**src/rtl/tl_pkg.sv**
```systemverilog
// -----------------------------------------------------------------------------
// tl_pkg
// Shared transaction-layer constants and types. The FIFO and router blocks
// import these so that channel count, payload width and the destination field
// stay consistent across the layer.
//   TL_DATA_W  : default payload width
//   TL_N_CH    : default number of input/output channels
//   TL_DEST_W  : destination / source index width for TL_N_CH channels
//   tl_dest_t  : destination field type
// -----------------------------------------------------------------------------
package tl_pkg;

    localparam int TL_DATA_W = 8;
    localparam int TL_N_CH   = 4;
    localparam int TL_DEST_W = $clog2(TL_N_CH);

    typedef logic [TL_DEST_W-1:0] tl_dest_t;

endpackage

```
**src/rtl/rr_pick.sv**
```systemverilog
// -----------------------------------------------------------------------------
// rr_pick
// Round-robin priority search. Returns the first set bit of 'eligible' found
// when scanning ptr, ptr+1, ... with wrap-around modulo N.
//   eligible : per-channel request vector
//   ptr      : channel with highest priority this cycle (0..N-1)
//   grant    : one-hot grant, all zero when nothing is eligible
//   valid    : at least one channel eligible
//   idx      : index of the granted channel
// -----------------------------------------------------------------------------
module rr_pick
    import tl_pkg::*;
#(
    parameter int N     = TL_N_CH,
    parameter int IDX_W = $clog2(N)
) (
    input  logic [N-1:0]     eligible,
    input  logic [IDX_W-1:0] ptr,
    output logic [N-1:0]     grant,
    output logic             valid,
    output logic [IDX_W-1:0] idx
);

    localparam logic [IDX_W:0] N_X = (IDX_W+1)'(N);

    logic [N-1:0]     rot;
    logic [IDX_W-1:0] off;
    logic [IDX_W:0]   sum;

    always_comb begin
        // Shifting the doubled vector right by ptr puts channel ptr at bit 0
        // and brings the wrapped channels in above it.
        rot   = N'({eligible, eligible} >> ptr);
        valid = 1'b0;
        off   = '0;
        // Scan downwards so the lowest set bit is the one left standing.
        for (int k = N - 1; k >= 0; k--) begin
            if (rot[k]) begin
                valid = 1'b1;
                off   = IDX_W'(k);
            end
        end
        sum = {1'b0, ptr} + {1'b0, off};
        if (sum >= N_X) begin
            sum = sum - N_X;
        end
        idx   = sum[IDX_W-1:0];
        grant = valid ? (N'(1) << idx) : '0;
    end

endmodule

```
**src/rtl/arbitro_rr.sv**
```systemverilog
// -----------------------------------------------------------------------------
// arbitro_rr
// Round-robin arbiter/router between transaction-layer input and output FIFOs.
// Each cycle at most one non-empty input whose destination can accept data is
// popped; its word is pushed one cycle later to the output named by its
// destination field. Words with an out-of-range destination are dropped and
// flagged on dest_err.
//   clk, reset_L : clock, asynchronous active-low reset
//   arb_en       : 0 suppresses grants; pointer and output lanes hold
//   in_data      : head word per input, lane i at [i*DATA_W +: DATA_W]
//   in_dest      : destination of each head word
//   in_empty     : input FIFO empty flags
//   out_full     : output FIFO almost-full flags (one slot still free)
//   in_pop       : combinational one-hot pop to the inputs
//   out_push     : registered one-hot push to the outputs
//   out_data     : registered payload per output lane
//   out_src      : registered source index per output lane
//   dest_err     : registered pulse when a word with a bad destination is dropped
// -----------------------------------------------------------------------------
module arbitro_rr
    import tl_pkg::*;
#(
    parameter int N_CH   = TL_N_CH,
    parameter int DATA_W = TL_DATA_W,
    parameter int DEST_W = $clog2(N_CH)
) (
    input  logic                     clk,
    input  logic                     reset_L,
    input  logic                     arb_en,
    input  logic [N_CH*DATA_W-1:0]   in_data,
    input  logic [N_CH*DEST_W-1:0]   in_dest,
    input  logic [N_CH-1:0]          in_empty,
    input  logic [N_CH-1:0]          out_full,
    output logic [N_CH-1:0]          in_pop,
    output logic [N_CH-1:0]          out_push,
    output logic [N_CH*DATA_W-1:0]   out_data,
    output logic [N_CH*DEST_W-1:0]   out_src,
    output logic                     dest_err
);

    localparam logic [DEST_W:0]   N_CH_X  = (DEST_W+1)'(N_CH);
    localparam logic [DEST_W-1:0] LAST_CH = DEST_W'(N_CH - 1);

    logic [DEST_W-1:0] ptr;
    logic [DEST_W-1:0] dest_of [N_CH];
    logic [N_CH-1:0]   dest_ok;
    logic [N_CH-1:0]   tgt_full;
    logic [N_CH-1:0]   elig;
    logic [N_CH-1:0]   grant;
    logic              pick_valid;
    logic [DEST_W-1:0] pick_idx;
    logic [DATA_W-1:0] g_data;
    logic [DEST_W-1:0] g_dest;
    logic              g_dest_ok;

    // Eligibility. A bad destination only needs a non-empty input so the word
    // can be drained; a good one also needs room at its output.
    always_comb begin
        dest_ok  = '0;
        tgt_full = '0;
        elig     = '0;
        for (int i = 0; i < N_CH; i++) begin
            dest_of[i] = in_dest[i*DEST_W +: DEST_W];
            dest_ok[i] = ({1'b0, dest_of[i]} < N_CH_X);
            for (int d = 0; d < N_CH; d++) begin
                if (dest_of[i] == DEST_W'(d)) begin
                    tgt_full[i] = out_full[d];
                end
            end
            elig[i] = arb_en & ~in_empty[i] & (~dest_ok[i] | ~tgt_full[i]);
        end
    end

    rr_pick #(
        .N     (N_CH),
        .IDX_W (DEST_W)
    ) u_pick (
        .eligible (elig),
        .ptr      (ptr),
        .grant    (grant),
        .valid    (pick_valid),
        .idx      (pick_idx)
    );

    assign in_pop = reset_L ? grant : '0;

    always_comb begin
        g_data    = '0;
        g_dest    = '0;
        g_dest_ok = 1'b0;
        for (int i = 0; i < N_CH; i++) begin
            if (grant[i]) begin
                g_data    = in_data[i*DATA_W +: DATA_W];
                g_dest    = dest_of[i];
                g_dest_ok = dest_ok[i];
            end
        end
    end

    always_ff @(posedge clk or negedge reset_L) begin
        if (!reset_L) begin
            ptr      <= '0;
            out_push <= '0;
            out_data <= '0;
            out_src  <= '0;
            dest_err <= 1'b0;
        end else begin
            out_push <= '0;
            dest_err <= 1'b0;
            if (pick_valid) begin
                // Explicit wrap: N_CH need not be a power of two.
                ptr <= (pick_idx == LAST_CH) ? '0 : pick_idx + DEST_W'(1);
                if (g_dest_ok) begin
                    for (int d = 0; d < N_CH; d++) begin
                        if (g_dest == DEST_W'(d)) begin
                            out_push[d]                   <= 1'b1;
                            out_data[d*DATA_W +: DATA_W] <= g_data;
                            out_src[d*DEST_W +: DEST_W]  <= pick_idx;
                        end
                    end
                end else begin
                    dest_err <= 1'b1;
                end
            end
        end
    end

endmodule

```
**config.mk**
```make
export PLATFORM = asap7
export DESIGN_NAME = arbitro_rr
export DESIGN_NICKNAME = d
export VERILOG_FILES = /design/src/rtl/tl_pkg.sv /design/src/rtl/rr_pick.sv /design/src/rtl/arbitro_rr.sv
export SDC_FILE = /design/constraint.sdc
export NUM_CORES = 1
export LEC_CHECK = 0
export ABC_AREA = 1
export ABC_CLOCK_PERIOD_IN_PS = 370
export BUFFER_PORTS_ARGS = -buffer_cell BUFx2_ASAP7_75t_R
export CORE_AREA = 1.5 1.5 11.6 11.8
export CORNER = BC
export DETAILED_ROUTE_END_ITERATION = 12
export DIE_AREA = 0 0 13.1 13.3
export GPL_TIMING_DRIVEN = 0
export PLACE_DENSITY = 0.87
export SLEW_MARGIN = 10
export SYNTH_ARGS = -nofsm -noshare
export SYNTH_HDL_FRONTEND = slang
export SYNTH_SLANG_ARGS = --single-unit
```
**constraint.sdc**
```tcl
# times in ps, capacitances in fF
create_clock -name clk -period 370 [get_ports clk]
set_clock_uncertainty 15 [all_clocks]
set_input_delay 37 -clock clk [delete_from_list [all_inputs] [get_ports clk]]
set_output_delay 37 -clock clk [all_outputs]
set_load 3 [all_outputs]
```
==> results by group <==
Run status
  • Status: completed

GRT
  • First-pass GRT wire length: 1940 um
  • Largest net degree at the start of global routing: 51
  • Vias in the first global route: 3902
  • Aggregate global routing overflow: 0
  • Gr usage total: 0.0854

Synth
  • Fraction of the yosys area taken by sequential cells: 0.321
  • Compound-Gate Fraction of Synth Area: 0.229
  • Yosys warnings: 1
  • Synth unique cells: 24
  • Cells after synthesis: 421
  • Synthesized cell area: 54.3 um2
  • Simple-Gate Fraction of Synth Area: 0.340
  • Adder-Cell Fraction of Synth Area: 0
  • Flops & latches, synth: 46
  • Largest family of logic cells by synthesized area: simple AND/OR/NAND/NOR gates
  • Avg Inst Size Synth: 0.129 um2
  • Post-synthesis xor/xnor area fraction: 0

Floorplan
  • Die Height: 13.3 um
  • Initial Util: 0.541
  • Die X-Extent: 13.1 um
  • Placeable Area: 100 um2
  • Die area: 174 um2
  • Io pins: 100
  • Std cell rows: 37

Placed design
  • Final Wtd Congestion: 0.543
  • HPWL after DPL: 1020 um
  • Placed cells: 636
  • Post-DP Area: 65.4 um2
  • Port buffer count: 96

Worst setup path
  • Critical Path Max Stage Delay: 47 ps
  • Critical path startpoint category: flop
  • Critical Path RT: 318 ps
  • Max stage delay cell, worst path: DFFASRHQNx1
  • Crit path buffers/inverters: 5
  • Arr. time, crit path: 304 ps
  • Cell family with most CP delay: compound AO/OA/AOI/OAI gates
  • Max Fanout on Critical Path: 10
  • Crit Path Class: flop to primary output
  • Worst Setup End Kind: primary output
  • Reg-to-reg setup timing slack: 15 ps
  • Critical path cell sequence: BUFx6f, INVx8, OAI21x1, AOI21x1, NOR2x2, INVx1, OAI21x1, AOI21x1, OAI21x1, AOI21x1, BUFx6f, AND2x2, BUFx2

Timing
  • Setup-failing EPs final: 0
  • Final hold viol count: 0
  • Worst rel slew slack: 0.468
  • FMAX: 2810 MHz
  • Slew Viols, Final: 0
  • RSZ-0062 raised after global routing: no
  • Fin crit share: 0.963
  • Post-layout min period: 356 ps
  • Worst slew pin tran: 170 ps

Drt
  • DR WL/cell: 1.86 um
  • DRT Pass-1 Iters: 4
  • Vias/cell: 6.41
  • Vias after detailed routing: 4220
  • Routed wl M3: 636 um
  • DRT antenna net count: 0
  • DR DRC count: 0
  • Detail Route M4 WL: 135 um
  • M2 wire length: 394 um
  • WL final: 1230 um
  • Initial DRC count: 40

Clock tree
  • Clk sinks: 46
  • Worst-path clk slew: 34 ps
  • CTS Buf Count: 5
  • CTS max path bufs: 2
  • CTS tree: built
  • Worst-Skew Late Latency: 40 ps
  • Root buf cell: BUFx2
  • H-tree levels: 2

Finish
  • Final Non-Filler Cells: 658
  • Fin util: 0.679
  • Syn-to-layout area delta: 25.4%
  • N_diodes: 0
  • Fill cell count: 537
  • Fin area: 68.1 um2
  • Final net count: 634
  • Share of layout cells above drive strength 1: 0.291
  • Commonest non-fill, non-tap cells in the layout: BUFx2 (107), INVx1 (71), OAI21x1 (54), AOI21x1 (48), NAND2x1 (48)
  • Commonest non-fill, non-tap cell in the layout: BUFx2

Run
  • Max Cap Viol: 0

Min path
  • Hold Path Class: input pin to asynchronous set/reset pin
==> what timing repair did <==
item	in CTS	in global routing
gates resized for setup	6	7
cloned	0	0
endpoints found under the hold margin	0	0
pin swaps	3	9
endpoints found under the setup margin	44	44
hold buffers	0	0
setup buffers	5	9
==> final timing paths <==
kind	from	to	cells after the start
max reg2reg	ptr[0]	out_data[18]	16
max	ptr[0]	in_pop[2]	13
min	reset_L	out_data[24]	1
min in group clk	in_dest[4]	out_src[1]	5
max in group asynchronous	reset_L	out_data[12]	1
min reg2reg	out_src[6]	out_src[6]	1
==> layout make-up <==
cell class	count	area, um2	share of cell area
well taps	74	2.16	0.0317
inverters	82	3.95	0.0580
plain buffers	20	2.13	0.0313
tie cells	47	2.06	0.0302
flip-flops and latches	46	17.4	0.256
multi-input cells	271	31.1	0.457
clock inverters	2	0.175	0.00257
clock buffers	6	0.598	0.00878
repair buffers	110	8.46	0.124
==> layer usage <==
metal | GRT usage | share of wire | up-vias
M1 | - | - | 1605
M2 | 0.181 | 0.32 | 2257
M3 | 0.182 | 0.52 | 293
M4 | 0.0267 | 0.11 | 65
M5 | 0.0250 | 0.048 | 0
M6 | 0 | 0 | 0
M7 | 0 | 0 | -
==> metrics by stage <==
step	TNS [ps]	hold slack, ps	setup WS (ps)
finish	0	1.54	13.8
global route	0	7.38	2.76
CTS	0	7.43	0.197
detailed placement	-355	23.4	-13.3
global placement	-136	23.0	-7.74
floorplan	0	5.10	22.0
==> cell usage after synthesis (all sizes together) <==
cell type  instances  area (um2)
NAND2             57        5.51
TIEHI              1      0.0437
DFFASRHQN         46        17.4
NAND3             30        4.81
OA21               1       0.102
AOI21             48        5.60
BUF               20        2.00
OAI21             54        6.30
AND3              18        1.57
INV               82        3.85
AND2               2       0.175
OAI22              2       0.292
TIELO              1      0.0437
AO21               2       0.175
NOR2              43        4.17
NOR3              14        2.25
==> kinds of logic (layout without fill, tap and decap cells) <==
kind of cell,Yosys count,count (layout)
AND/OR/NAND/NOR,164,164
AO/OA/AOI/OAI,107,107
buffers and inverters,102,220
flip-flops,46,46
other,2,47
==> sequential cells by signal (all words and copies together), names as in the netlist <==
register	flops
out_push	4
out_data	32
ptr	2
out_src	8
Power is left out: the tool's default activity adds up to more than one toggle a clock period on the data nets, which glitch-free logic cannot reach.
